<file path="src/rtl/dec_hzrd_scbd_pkg.sv">
// Shared types and helpers for the decode-stage hazard/forwarding scoreboard.
// Holds the per-stage entry layout and the forward-select encoding.
package dec_pkg;

   typedef struct packed {
      logic       vld;
      logic [4:0] rd;
      logic       wen;
      logic       load;
   } scbd_entry_t;

   localparam int          FWD_SEL_RF = 0;
   localparam scbd_entry_t SCBD_EMPTY = '{vld: 1'b0, rd: 5'd0, wen: 1'b0, load: 1'b0};

   function automatic int fwd_sel_w(input int n);
      return $clog2(n + 1);
   endfunction

endpackage

</file>
<file path="src/rtl/dec_hzrd_scbd_if.sv">
// ID-stage request and hazard/forwarding response bundle of the scoreboard.
// master drives the decoded instruction, slave (the scoreboard) answers.
interface dec_hzrd_scbd_if
   import dec_pkg::*;
#(
   parameter int NUM_STAGES = 3,
   parameter int CNT_W      = 32
);
   localparam int SEL_W = fwd_sel_w(NUM_STAGES);

   logic             i_id_vld;
   logic [4:0]       i_id_rs1_raddr;
   logic [4:0]       i_id_rs2_raddr;
   logic             i_id_rs1_use;
   logic             i_id_rs2_use;
   logic [4:0]       i_id_rd_waddr;
   logic             i_id_rd_wen;
   logic             i_id_load;
   logic             i_flush;
   logic             i_stall;
   logic             o_hold;
   logic             o_bubble;
   logic [SEL_W-1:0] o_fwd_sel_op1;
   logic [SEL_W-1:0] o_fwd_sel_op2;
   logic [CNT_W-1:0] o_stall_cnt;

   modport master (
      output i_id_vld, i_id_rs1_raddr, i_id_rs2_raddr, i_id_rs1_use, i_id_rs2_use,
      output i_id_rd_waddr, i_id_rd_wen, i_id_load, i_flush, i_stall,
      input  o_hold, o_bubble, o_fwd_sel_op1, o_fwd_sel_op2, o_stall_cnt
   );

   modport slave (
      input  i_id_vld, i_id_rs1_raddr, i_id_rs2_raddr, i_id_rs1_use, i_id_rs2_use,
      input  i_id_rd_waddr, i_id_rd_wen, i_id_load, i_flush, i_stall,
      output o_hold, o_bubble, o_fwd_sel_op1, o_fwd_sel_op2, o_stall_cnt
   );

endinterface

</file>
<file path="src/rtl/dec_hzrd_scbd_match.sv">
// Per-operand lookup: finds the youngest in-flight writer of raddr and
// resolves it into a forward select or a load-use hazard.
module dec_hzrd_match
   import dec_pkg::*;
#(
   parameter int NUM_STAGES = 3,
   parameter int LOAD_STAGE = 2,
   parameter int RF_BYPASS  = 1,
   parameter int SEL_W      = fwd_sel_w(NUM_STAGES)
) (
   input  scbd_entry_t [NUM_STAGES:1] ents_i,
   input  logic [4:0]                 raddr_i,
   input  logic                       use_i,
   input  logic                       vld_i,
   output logic [SEL_W-1:0]           sel_o,
   output logic                       hazard_o
);

   logic qual_s;
   logic hit_s;
   logic hit_load_s;
   int   hit_k_s;

   assign qual_s = vld_i & use_i & (raddr_i != 5'd0);

   // Youngest-writer search: scanning oldest to youngest lets the smallest k win.
   always_comb begin
      hit_s      = 1'b0;
      hit_load_s = 1'b0;
      hit_k_s    = 0;
      for (int k = NUM_STAGES; k >= 1; k--) begin
         if (qual_s && ents_i[k].vld && ents_i[k].wen && (ents_i[k].rd == raddr_i)) begin
            hit_s      = 1'b1;
            hit_load_s = ents_i[k].load;
            hit_k_s    = k;
         end else begin
            hit_s      = hit_s;
            hit_load_s = hit_load_s;
            hit_k_s    = hit_k_s;
         end
      end
   end

   // Resolve the hit: load data not ready yet stalls, the WB stage may come from the RF.
   always_comb begin
      sel_o    = SEL_W'(FWD_SEL_RF);
      hazard_o = 1'b0;
      if (!hit_s) begin
         sel_o = SEL_W'(FWD_SEL_RF);
      end else if (hit_load_s && (hit_k_s < LOAD_STAGE)) begin
         hazard_o = 1'b1;
      end else if ((RF_BYPASS != 0) && (hit_k_s == NUM_STAGES)) begin
         sel_o = SEL_W'(FWD_SEL_RF);
      end else begin
         sel_o = SEL_W'(hit_k_s);
      end
   end

endmodule

</file>
<file path="src/rtl/dec_hzrd_scbd.sv">
// Decode-stage hazard/forwarding scoreboard: a shift register of in-flight
// destinations, two operand matchers, hold/bubble generation and a stall counter.
module dec_hzrd_scbd
   import dec_pkg::*;
#(
   parameter int NUM_STAGES = 3,
   parameter int LOAD_STAGE = 2,
   parameter int RF_BYPASS  = 1,
   parameter int CNT_W      = 32
) (
   input logic             i_clk,
   input logic             i_rst,
   dec_hzrd_scbd_if.slave  bus
);

   localparam int             SEL_W   = fwd_sel_w(NUM_STAGES);
   localparam logic [CNT_W-1:0] CNT_MAX = {CNT_W{1'b1}};

   scbd_entry_t [NUM_STAGES:1] ents_q, ents_d;
   logic [CNT_W-1:0]           cnt_q, cnt_d;
   scbd_entry_t                id_ent_s;
   logic [SEL_W-1:0]           sel1_s, sel2_s;
   logic                       haz1_s, haz2_s;
   logic                       hazard_s, hold_s, bubble_s;

   assign id_ent_s = '{vld: 1'b1, rd: bus.i_id_rd_waddr, wen: bus.i_id_rd_wen, load: bus.i_id_load};

   dec_hzrd_match #(
      .NUM_STAGES (NUM_STAGES),
      .LOAD_STAGE (LOAD_STAGE),
      .RF_BYPASS  (RF_BYPASS),
      .SEL_W      (SEL_W)
   ) u_match_op1 (
      .ents_i   (ents_q),
      .raddr_i  (bus.i_id_rs1_raddr),
      .use_i    (bus.i_id_rs1_use),
      .vld_i    (bus.i_id_vld),
      .sel_o    (sel1_s),
      .hazard_o (haz1_s)
   );

   dec_hzrd_match #(
      .NUM_STAGES (NUM_STAGES),
      .LOAD_STAGE (LOAD_STAGE),
      .RF_BYPASS  (RF_BYPASS),
      .SEL_W      (SEL_W)
   ) u_match_op2 (
      .ents_i   (ents_q),
      .raddr_i  (bus.i_id_rs2_raddr),
      .use_i    (bus.i_id_rs2_use),
      .vld_i    (bus.i_id_vld),
      .sel_o    (sel2_s),
      .hazard_o (haz2_s)
   );

   // Flush squashes the ID instruction, so it also cancels its hazard.
   assign hazard_s = (haz1_s | haz2_s) & ~bus.i_flush;
   assign hold_s   = bus.i_stall | hazard_s;
   assign bubble_s = hazard_s & ~bus.i_stall;

   assign bus.o_hold        = hold_s;
   assign bus.o_bubble      = bubble_s;
   assign bus.o_fwd_sel_op1 = sel1_s;
   assign bus.o_fwd_sel_op2 = sel2_s;
   assign bus.o_stall_cnt   = cnt_q;

   // Next state: shift the pipeline shadow unless frozen, count bubbles with saturation.
   always_comb begin
      ents_d = ents_q;
      cnt_d  = cnt_q;
      if (!bus.i_stall) begin
         for (int k = NUM_STAGES; k >= 2; k--) begin
            ents_d[k] = ents_q[k-1];
         end
         if (bus.i_id_vld && !hold_s && !bus.i_flush) begin
            ents_d[1] = id_ent_s;
         end else begin
            ents_d[1] = SCBD_EMPTY;
         end
      end else begin
         ents_d = ents_q;
      end
      if (bubble_s && (cnt_q != CNT_MAX)) begin
         cnt_d = cnt_q + CNT_W'(1);
      end else begin
         cnt_d = cnt_q;
      end
   end

   // State registers.
   always_ff @(posedge i_clk or posedge i_rst) begin
      if (i_rst) begin
         ents_q <= '0;
         cnt_q  <= '0;
      end else begin
         ents_q <= ents_d;
         cnt_q  <= cnt_d;
      end
   end

endmodule

</file>
<file path="src/flat_wrapper.sv">
// flat-port wrapper written by rule: the top's interface ports become plain ports
module dec_hzrd_scbd_flat import dec_pkg::*;
#(
   parameter int NUM_STAGES = 3,
   parameter int LOAD_STAGE = 2,
   parameter int RF_BYPASS  = 1,
   parameter int CNT_W      = 32
)
  (i_clk, i_rst, bus_i_id_vld, bus_i_id_rs1_raddr, bus_i_id_rs2_raddr, bus_i_id_rs1_use, bus_i_id_rs2_use, bus_i_id_rd_waddr, bus_i_id_rd_wen, bus_i_id_load, bus_i_flush, bus_i_stall, bus_o_hold, bus_o_bubble, bus_o_fwd_sel_op1, bus_o_fwd_sel_op2, bus_o_stall_cnt);
  dec_hzrd_scbd_if #(.NUM_STAGES(NUM_STAGES), .CNT_W(CNT_W)) bus_i ();
  input logic i_clk;
  input logic i_rst;
  input wire logic [$bits(bus_i.i_id_vld)-1:0] bus_i_id_vld;
  input wire logic [$bits(bus_i.i_id_rs1_raddr)-1:0] bus_i_id_rs1_raddr;
  input wire logic [$bits(bus_i.i_id_rs2_raddr)-1:0] bus_i_id_rs2_raddr;
  input wire logic [$bits(bus_i.i_id_rs1_use)-1:0] bus_i_id_rs1_use;
  input wire logic [$bits(bus_i.i_id_rs2_use)-1:0] bus_i_id_rs2_use;
  input wire logic [$bits(bus_i.i_id_rd_waddr)-1:0] bus_i_id_rd_waddr;
  input wire logic [$bits(bus_i.i_id_rd_wen)-1:0] bus_i_id_rd_wen;
  input wire logic [$bits(bus_i.i_id_load)-1:0] bus_i_id_load;
  input wire logic [$bits(bus_i.i_flush)-1:0] bus_i_flush;
  input wire logic [$bits(bus_i.i_stall)-1:0] bus_i_stall;
  output wire logic [$bits(bus_i.o_hold)-1:0] bus_o_hold;
  output wire logic [$bits(bus_i.o_bubble)-1:0] bus_o_bubble;
  output wire logic [$bits(bus_i.o_fwd_sel_op1)-1:0] bus_o_fwd_sel_op1;
  output wire logic [$bits(bus_i.o_fwd_sel_op2)-1:0] bus_o_fwd_sel_op2;
  output wire logic [$bits(bus_i.o_stall_cnt)-1:0] bus_o_stall_cnt;
  assign bus_i.i_id_vld = bus_i_id_vld;
  assign bus_i.i_id_rs1_raddr = bus_i_id_rs1_raddr;
  assign bus_i.i_id_rs2_raddr = bus_i_id_rs2_raddr;
  assign bus_i.i_id_rs1_use = bus_i_id_rs1_use;
  assign bus_i.i_id_rs2_use = bus_i_id_rs2_use;
  assign bus_i.i_id_rd_waddr = bus_i_id_rd_waddr;
  assign bus_i.i_id_rd_wen = bus_i_id_rd_wen;
  assign bus_i.i_id_load = bus_i_id_load;
  assign bus_i.i_flush = bus_i_flush;
  assign bus_i.i_stall = bus_i_stall;
  assign bus_o_hold = bus_i.o_hold;
  assign bus_o_bubble = bus_i.o_bubble;
  assign bus_o_fwd_sel_op1 = bus_i.o_fwd_sel_op1;
  assign bus_o_fwd_sel_op2 = bus_i.o_fwd_sel_op2;
  assign bus_o_stall_cnt = bus_i.o_stall_cnt;
  dec_hzrd_scbd #(.NUM_STAGES(NUM_STAGES), .LOAD_STAGE(LOAD_STAGE), .RF_BYPASS(RF_BYPASS), .CNT_W(CNT_W)) u_core (.i_clk(i_clk), .i_rst(i_rst), .bus(bus_i));
endmodule
</file>
<file path="config.mk">
export PLATFORM = ihp-sg13g2
export DESIGN_NAME = dec_hzrd_scbd_flat
export DESIGN_NICKNAME = d
export VERILOG_FILES = /design/src/rtl/dec_hzrd_scbd_pkg.sv /design/src/rtl/dec_hzrd_scbd_if.sv /design/src/rtl/dec_hzrd_scbd_match.sv /design/src/rtl/dec_hzrd_scbd.sv /design/src/flat_wrapper.sv
export SDC_FILE = /design/constraint.sdc
export NUM_CORES = 1
export LEC_CHECK = 0
export ABC_AREA = 1
export BUFFER_PORTS_ARGS = -buffer_cell sg13g2_buf_2
export CELL_PAD_IN_SITES_DETAIL_PLACEMENT = 1
export CELL_PAD_IN_SITES_GLOBAL_PLACEMENT = 1
export CORE_MARGIN = 25
export CORE_UTILIZATION = 46
export DETAILED_ROUTE_END_ITERATION = 8
export PLACE_DENSITY = 0.92
export SLEW_MARGIN = 10
export SYNTH_ARGS = -nofsm -noshare
export SYNTH_HDL_FRONTEND = slang
export SYNTH_SLANG_ARGS = --single-unit
</file>
<file path="constraint.sdc">
create_clock -name i_clk -period 4.1 [get_ports i_clk]
set_input_delay 0.615 -clock i_clk [delete_from_list [all_inputs] [get_ports i_clk]]
set_output_delay 0.615 -clock i_clk [all_outputs]
set_load 0.005 [all_outputs]
</file>
==> results.ini, run 1 <==
[run_status]
status=finished clean

[global_routing]
grt_max_degree=9
grt_first_pass_wirelength_mm=16.3
grt_overflow=0
grt_use_total=0.0599
antenna_found_initial=0
grt_pass1_vias=2487

[critical_path]
worstSetupPathType=reg2reg
critPathMaxFanout=8
reg2reg_depth=16
startpoint_type=flop
cp.required_ns=4.21
crit_arrival_ns=3.15
cp-end-kind=flop
r2r_slack_ns=1.06

[clock_tree]
cts_tree=built
cts_hold_buf=0
h-tree-depth=3
clk_pin_slew_ns=0.05
clock_path_buffers=2
postCtsSetupRepairBufs=0
cts_buffers=9
clock_sinks=47
cts-root-buf=buf_4
insertion_delay_ns=0.22
cts_resized=0

[drt]
drc=0
vias=2343
firstDrtPassIters=4
wirelength_mm=10.4
post_drt_wl_per_cell_um=24.8
drt_iter0_drc=178
vias_per_cell=5.58
antenna_left=0

[floorplanning]
rows=27
taps=0
die_width_um=156
fp.dieArea_um2=24200
dieHeight_um=156
io_pins=62
start_util=0.479
core_area_um2=10700

[layout]
register_area_um2=2300
syn_to_final_growth_pct=13.6
finalNetCount=445
n_antenna_cell=0
nFillCells=776
layout-drive-gt1-share=0.324
multi_input_area_um2=2540
fin_cells=420

[yosys]
yosysSeqAreaShare=0.448
netlist_instances=340
syn-num-nets=364
syn-cell-area_um2=5140
ys_warn_count=1
synth_cell_types=20
ys_ff_latch=47
avgSynthCellArea_um2=15.1

[timing]
setup_viol=0
drv_fanout=0
hold_viol=0
fmax_ghz=0.329
min_period_ns=3.04
rsz0062_at_grt=no
maxSlewHeadroom=0.874
setup_tns_ns=0
finClkSkew_ns=0.00440
worst_pin_slew_ns=0.315
post-route-worst-setup-slack_ns=1.06
slew_viol_final=0
period_share=0.742

[placement]
gp_congestion=0.555
placed_cells=410
dp_slack_ns=1.06
io_buffers=61
hpwl_mm=8.73

[worst_hold_path]
min_path_cells=2
hp-class=reg2reg

[job]
cap_violations=0

[pwr]
power_per_cell_area_nw_per_um2=146
leakagePower_uw=0.286
peakVddDrop_uv=2570

registers in the layout, indices dropped and copies added (netlist names):
signal / count
u_core.bus.o_stall_cnt: 32
u_core.ents_q: 15
per-layer routing:
layer / global-route usage / vias up / routed length (um) / part of all wire
Metal2: 0.163 / 1064 / 5930 / 0.57
Metal4: 0 / 0 / 169 / 0.016
Metal1: - / 1258 / - / -
Metal5: 0 / - / 0 / 0
Metal3: 0.0860 / 21 / 4310 / 0.41
critical path, stage by stage, from the launching register on:
cell	delay, ns
dfrbpq_1	0.25
nand2_2	0.10
nor3_2	0.15
nand4_1	0.23
nor3_2	0.20
nand4_1	0.25
nor3_2	0.19
nand3_1	0.15
nor2b_1	0.08
nand4_1	0.28
nor3_2	0.19
nand3_1	0.12
nand2_2	0.10
buf_1	0.23
buf_1	0.27
nand2_2	0.09
nand2_2	0.04
layout make-up:
class / instances / area share
clock buffer: 9 / 0.0224
clock inverter: 1 / 0.000932
inverter: 34 / 0.0317
multi-input combinational: 251 / 0.435
sequential: 47 / 0.394
timing repair buffer: 78 / 0.116
power breakdown:
part	switching (uW)	internal [uW]	total [uW]
Combinational	23.6	18.3	42.0
Clock	94.7	81.4	176
Sequential	5.41	629	634
layout by cell type (no fill, tap or decap):
cell type	netlist	final
a21oi_1	3	3
a22oi_1	1	1
and3_1	1	1
buf_1	2	17
buf_2	3	61
buf_4	0	9
dfrbpq_1	47	47
inv_1	34	35
nand2_1	65	65
nand2_2	62	62
nand2b_1	2	2
nand3_1	8	8
nand4_1	10	10
nor2_1	20	20
nor2b_1	3	3
nor3_1	10	10
nor3_2	4	4
o21ai_1	16	16
xnor2_1	27	27
xor2_1	19	19
synth_stat cells:
master	count	share of area
nand2_1	65	0.092
nand2_2	62	0.13
dfrbpq_1	47	0.45
inv_1	34	0.036
xnor2_1	27	0.076
nor2_1	20	0.028
xor2_1	19	0.054
o21ai_1	16	0.028
nand4_1	10	0.021
nor3_1	10	0.018
nand3_1	8	0.014
nor3_2	4	0.013
a21oi_1	3	0.0053
buf_2	3	0.0053
buf_8	3	0.014
nor2b_1	3	0.0053
buf_1	2	0.0028
nand2b_1	2	0.0035
a22oi_1	1	0.0021
and3_1	1	0.0025
worst paths after layout:
path / startpoint / to
max: u_core.bus.o_stall_cnt[0] / u_core.bus.o_stall_cnt[17]
min: u_core.ents_q[15] / u_core.ents_q[15]
max reg2reg: u_core.bus.o_stall_cnt[0] / u_core.bus.o_stall_cnt[17]
min reg2reg: u_core.ents_q[15] / u_core.ents_q[15]
max in group asynchronous: i_rst / u_core.ents_q[1]
min in group asynchronous: i_rst / u_core.bus.o_stall_cnt[5]
per-stage QoR:
step | total power, uW | utilization | area (um^2) | hold slack (ns)
after CTS | 859 | 0.544 | 5840 | 0.296
after global placement | 682 | 0.532 | 5700 | 0.281
after detailed placement | 684 | 0.532 | 5700 | 0.282
final | 852 | 0.544 | 5840 | 0.296
after global routing | 881 | 0.544 | 5840 | 0.317
after floorplan | 665 | - | 5140 | 0.268
kinds of logic after synthesis:
| family | count (synthesis) | synth area share |
|---|---|---|
| DFF | 47 | 0.448 |
| AOI/OAI and AO/OA | 20 | 0.0357 |
| xor gates and xnor gates | 46 | 0.130 |
| and+or+nand+nor | 185 | 0.328 |
| buffers and inverters | 42 | 0.0579 |
Note: power is estimated with default switching activity, not from simulation.
==> inputs of run 2 (changes only) <==
Settings changed: CORE_UTILIZATION 46 to 43, PLACE_DENSITY 0.92 to 0.87.
Clock period 4.1 ns to 3.07 ns, I/O delays scaled along.
==> results.ini, run 2 (synthesis results as in run 1) <==
[drt]
antenna_left=0  ; unchanged
drt_iter0_drc=146  ; was 178
post_drt_wl_per_cell_um=25.4  ; was 24.8 um
vias_per_cell=5.53  ; was 5.58
firstDrtPassIters=6  ; was 4
drc=0  ; unchanged
wirelength_mm=10.7  ; was 10.4 mm
vias=2338  ; was 2343

[floorplanning]
fp.dieArea_um2=25400  ; was 24200 um^2
taps=0  ; unchanged
rows=28  ; was 27
start_util=0.448  ; was 0.479
dieHeight_um=159  ; was 156 um
core_area_um2=11500  ; was 10700 um^2
io_pins=62  ; unchanged
die_width_um=159  ; was 156 um

[critical_path]
cp-end-kind=flop  ; unchanged
startpoint_type=flop  ; unchanged
crit_path_cell_trace=nand2_2 -> nor3_2 -> nand4_1 -> nor3_2 -> nand4_1 -> nor3_2 -> nand4_1 -> nor3_1 -> nand4_1 -> nor3_1 -> nor2b_1 -> buf_1 -> buf_1 -> nand2b_1 -> nand2_2  ; was nand2_2 -> nor3_2 -> nand4_1 -> nor3_2 -> nand4_1 -> nor3_2 -> nand3_1 -> nor2b_1 -> nand4_1 -> nor3_2 -> nand3_1 -> nand2_2 -> buf_1 -> buf_1 -> nand2_2 -> nand2_2
cp.required_ns=3.19  ; was 4.21 ns
worstSetupPathType=reg2reg  ; unchanged
crit_path_top_delay_cell=dfrbpq_1  ; was nand4_1
crit_arrival_ns=2.86  ; was 3.15 ns
critPathMaxFanout=8  ; unchanged
crit_top_cell=nand4_1
max_stage_delay_ns=0.27  ; was 0.28 ns

[job]
cap_violations=0  ; unchanged

[timing]
finClkSkew_ns=0.00787  ; was 0.00440 ns
fmax_ghz=0.365  ; was 0.329 GHz
setup_viol=0  ; unchanged
slew_viol_final=0  ; unchanged
rsz0062_at_grt=no  ; unchanged
min_period_ns=2.74  ; was 3.04 ns
period_share=0.893  ; was 0.742
drv_fanout=0  ; unchanged
worst_pin_slew_ns=0.262  ; was 0.315 ns
hold_viol=0  ; unchanged
maxSlewHeadroom=0.896  ; was 0.874
post-route-worst-setup-slack_ns=0.328  ; was 1.06 ns
setup_tns_ns=0  ; unchanged

[layout]
most-common-layout-cells=nand2_1, nand2_2, buf_2  ; unchanged
finalNetCount=448  ; was 445
largest_reg_flops=32  ; unchanged
layout-drive-gt1-share=0.322  ; was 0.324
layout_commonest_cell=nand2_1  ; unchanged
nFillCells=835  ; was 776
n_antenna_cell=0  ; unchanged
syn_to_final_growth_pct=14.1  ; was 13.6%

[pwr]
finalPower_uw=1150  ; was 852 uW
power_per_cell_area_nw_per_um2=196  ; was 146 nW/um^2
peakVddDrop_uv=2260  ; was 2570 uV
leakagePower_uw=0.334  ; was 0.286 uW

[clock_tree]
cts_resized=0  ; unchanged
clk_pin_slew_ns=0.04  ; was 0.05 ns
cts-root-buf=buf_4  ; unchanged
clock_sinks=47  ; unchanged
clock_path_buffers=2  ; unchanged
cts_tree=built  ; unchanged
insertion_delay_ns=0.23  ; was 0.22 ns
h-tree-depth=3  ; unchanged
cts_buffers=9  ; unchanged

[global_routing]
grt_overflow=0  ; unchanged
grt_pass1_vias=2546  ; was 2487
antenna_found_initial=0  ; unchanged
gr-usage-metal4=0  ; unchanged
grt_max_degree=9  ; unchanged
grt_use_total=0.0572  ; was 0.0599
grt_most_used_layer=Metal2  ; unchanged
grt_use_metal3=0.0861  ; was 0.0860
grt_first_pass_wirelength_mm=16.9  ; was 16.3 mm
gr-usage-metal2=0.150  ; was 0.163

[placement]
gp_congestion=0.529  ; was 0.555
dp_slack_ns=0.250  ; was 1.06 ns
hpwl_mm=8.88  ; was 8.73 mm
io_buffers=61  ; unchanged

[worst_hold_path]
hp-class=reg2reg  ; unchanged

[run_status]
status=finished clean  ; unchanged

## run 2: area by class of cell
class | instances | area (um^2) | area share
multi-input cells | 251 | 2540 | 0.433
flip-flops and latches | 47 | 2300 | 0.393
repair buffers | 81 | 699 | 0.119
inverters | 34 | 185 | 0.0316
clock buffers | 9 | 131 | 0.0223
clock inverters | 1 | 5.44 | 0.000929
## run 2: critical path, delay by kind of cell (launching register included)
kind | cells | cell delay, ns
buffers and inverters | 2 | 0.30
DFF | 1 | 0.27
and+or+nand+nor | 13 | 2.06
## run 2: report_power, final
part           switching (uW)  internal (uW)
logic                    32.3           24.5
registers                7.43            839
clock network             136            109
total                     176            972
## run 2: final timing paths
kind,cells past startpoint,start,endpoint,slack [ns]
min reg2reg,2,u_core.ents_q[9],u_core.ents_q[9],0.31
max reg2reg,15,u_core.bus.o_stall_cnt[0],u_core.bus.o_stall_cnt[0],0.33
max in group asynchronous,5,i_rst,u_core.ents_q[3],1.74
min in group asynchronous,2,i_rst,u_core.bus.o_stall_cnt[15],0.56
min,2,u_core.ents_q[9],u_core.ents_q[9],0.31
max,15,u_core.bus.o_stall_cnt[0],u_core.bus.o_stall_cnt[0],0.33
## run 2: what timing repair did
| item | in CTS | in global routing |
|---|---|---|
| setup endpoints to repair | 0 | 26 |
| setup buffers | 0 | 2 |
| hold buffers | 0 | 0 |
## run 2: per-layer routing
layer / part of all wire / wire length, um
Metal5: 0 / 0
Metal4: 0.0080 / 86
Metal3: 0.43 / 4610
Metal2: 0.56 / 6030
## run 2: per-stage QoR
| step | hold slack [ns] | instances | cell area [um^2] | utilization |
|---|---|---|---|---|
| 2_1_floorplan | 0.268 | 340 | 5140 | - |
| 6_report | 0.312 | 423 | 5860 | 0.510 |
| 3_3_place_gp | 0.285 | 411 | 5710 | 0.497 |
| 3_5_place_dp | 0.300 | 411 | 5710 | 0.497 |
| 4_1_cts | 0.314 | 421 | 5850 | 0.509 |
| 5_1_grt | 0.334 | 423 | 5860 | 0.510 |
==> inputs of run 3 (changes only) <==
Settings changed: ABC_CLOCK_PERIOD_IN_PS set to 3500, CORE_UTILIZATION 43 to 46, PLACE_DENSITY 0.87 to 0.92.
Clock period 3.07 ns to 3.5 ns, I/O delays scaled along.
==> results.ini, run 3 (synthesis results as in run 1) <==
[worst_hold_path]
hp-start=u_core.ents_q[9]  ; unchanged
hp-class=reg2reg  ; unchanged

[drt]
firstDrtPassIters=4  ; was 6
antenna_left=0  ; unchanged
vias_per_cell=5.58  ; was 5.53
post_drt_wl_per_cell_um=26.0  ; was 25.4 um
drc=0  ; unchanged
metal3WireLength_mm=4.31  ; was 4.61 mm
wirelength_mm=10.9  ; was 10.7 mm
wirelength_metal2_mm=6.50  ; was 6.03 mm
vias=2343  ; was 2338
metal4WireLength_um=106  ; was 86 um
drt_iter0_drc=127  ; was 146

[placement]
hpwl_mm=9.03  ; was 8.88 mm
placed_area_um2=5700  ; was 5710 um^2
placed_cells=410  ; was 411
dp_slack_ns=0.536  ; was 0.250 ns
gp_congestion=0.554  ; was 0.529
io_buffers=61  ; unchanged

[critical_path]
r2r-start=u_core.bus.o_stall_cnt[2]  ; was u_core.bus.o_stall_cnt[0]
crit_path_cell_trace=inv_1 -> nor3_2 -> nand4_1 -> nor3_2 -> nand4_1 -> nor3_2 -> nand3_1 -> nor2b_1 -> nand4_1 -> nor3_2 -> nand3_1 -> nand2_2 -> buf_1 -> buf_1 -> nand2_2 -> nand2_2  ; was nand2_2 -> nor3_2 -> nand4_1 -> nor3_2 -> nand4_1 -> nor3_2 -> nand4_1 -> nor3_1 -> nand4_1 -> nor3_1 -> nor2b_1 -> buf_1 -> buf_1 -> nand2b_1 -> nand2_2
max_stage_delay_ns=0.30  ; was 0.27 ns
critPathMaxFanout=7  ; was 8
crit_arrival_ns=3.13  ; was 2.86 ns
cp-end-kind=flop  ; unchanged
crit_top_cell=nor3_2  ; was nand4_1
cp.required_ns=3.62  ; was 3.19 ns
crit_path_top_delay_cell=nand4_1  ; was dfrbpq_1
worstSetupPathType=reg2reg  ; unchanged
crit_start=u_core.bus.o_stall_cnt[2]  ; was u_core.bus.o_stall_cnt[0]
startpoint_type=flop  ; unchanged
r2r_slack_ns=0.49  ; was 0.33 ns

[timing]
drv_fanout=0  ; unchanged
slew_viol_final=0  ; unchanged
rsz0062_at_grt=no  ; unchanged
finClkSkew_ns=0.00401  ; was 0.00787 ns
setup_viol=0  ; unchanged
fmax_ghz=0.332  ; was 0.365 GHz
post-route-worst-setup-slack_ns=0.492  ; was 0.328 ns
worst_pin_slew_ns=0.334  ; was 0.262 ns
min_period_ns=3.01  ; was 2.74 ns
setup_tns_ns=0  ; unchanged
maxSlewHeadroom=0.867  ; was 0.896
period_share=0.860  ; was 0.893
hold_viol=0  ; unchanged

[clock_tree]
postCtsSetupRepairBufs=0  ; unchanged
cts-root-buf=buf_4  ; unchanged
cts_tree=built  ; unchanged
insertion_delay_ns=0.24  ; was 0.23 ns
clock_path_buffers=2  ; unchanged
clk_pin_slew_ns=0.05  ; was 0.04 ns
h-tree-depth=3  ; unchanged
cts_buffers=9  ; unchanged
cts_resized=0  ; unchanged
clock_sinks=47  ; unchanged
cts_hold_buf=0  ; unchanged

[global_routing]
grt_use_metal3=0.0838  ; was 0.0861
gr-usage-metal2=0.181  ; was 0.150
gr-usage-metal4=0  ; unchanged
grt_max_degree=9  ; unchanged
grt_first_pass_wirelength_mm=17.1  ; was 16.9 mm
antenna_found_initial=0  ; unchanged
grt_use_total=0.0632  ; was 0.0572
grt_overflow=0  ; unchanged
grt_most_used_layer=Metal2  ; unchanged
grt_pass1_vias=2555  ; was 2546

[layout]
most-common-layout-cells=nand2_1, nand2_2, buf_2  ; unchanged
layout_commonest_cell=nand2_1  ; unchanged
syn_to_final_growth_pct=13.6  ; was 14.1%
fin_area_um2=5840  ; was 5860 um^2
layout-drive-gt1-share=0.324  ; was 0.322
n_antenna_cell=0  ; unchanged
finalNetCount=445  ; was 448
fin_cells=420  ; was 423
largest_reg_flops=32  ; unchanged

[pwr]
finalPower_uw=1000  ; was 1150 uW
leakagePower_uw=0.290  ; was 0.334 uW
power_per_cell_area_nw_per_um2=172  ; was 196 nW/um^2
peakVddDrop_uv=2800  ; was 2260 uV

[run_status]
status=finished clean  ; unchanged

[floorplanning]
rows=27  ; was 28
taps=0  ; unchanged
dieHeight_um=156  ; was 159 um
io_pins=62  ; unchanged
core_area_um2=10700  ; was 11500 um^2
start_util=0.479  ; was 0.448
fp.dieArea_um2=24200  ; was 25400 um^2
die_width_um=156  ; was 159 um

[job]
cap_violations=0  ; unchanged

-- run 3: cell count changes in the layout (fill, tap and decap cells not counted) --
cell / change
buf_1: -3
-- run 3: through the flow --
stage	util	hold slack [ns]
2_1_floorplan	-	0.268
3_3_place_gp	0.532	0.282
3_5_place_dp	0.532	0.286
4_1_cts	0.544	0.300
5_1_grt	0.544	0.320
6_report	0.544	0.298
-- run 3: routing by layer --
metal | share of wire | vias up
Metal5 | 0 | -
Metal4 | 0.0097 | 0
Metal2 | 0.60 | 1067
Metal1 | - | 1254
Metal3 | 0.39 | 22
-- run 3: cell type report --
class / count / area [um^2]
Fill cell: 772 / 4890
Clock inverter: 1 / 5.44
Inverter: 34 / 185
Sequential cell: 47 / 2300
Multi-Input combinational cell: 251 / 2540
Clock buffer: 9 / 131
Timing Repair Buffer: 78 / 677
-- run 3: worst max-delay path, delay by kind of cell (launching register included) --
kind / cells / cell delay, ns
buf+inv: 3 / 0.50
flops: 1 / 0.25
simple gates: 13 / 2.14
-- run 3: worst paths after layout --
kind,depth (start not counted),endpoint
worst max-delay path,16,u_core.bus.o_stall_cnt[18]
worst min-delay path,2,u_core.ents_q[9]
worst max register to register,16,u_core.bus.o_stall_cnt[18]
worst min register to register,2,u_core.ents_q[9]
max in group asynchronous,5,u_core.ents_q[13]
min in group asynchronous,2,u_core.bus.o_stall_cnt[8]
-- run 3: where the power goes --
| group | internal, uW | switching (uW) |
|---|---|---|
| clock network | 95.3 | 116 |
| registers | 736 | 6.60 |
| logic | 21.5 | 28.5 |
| total | 853 | 151 |
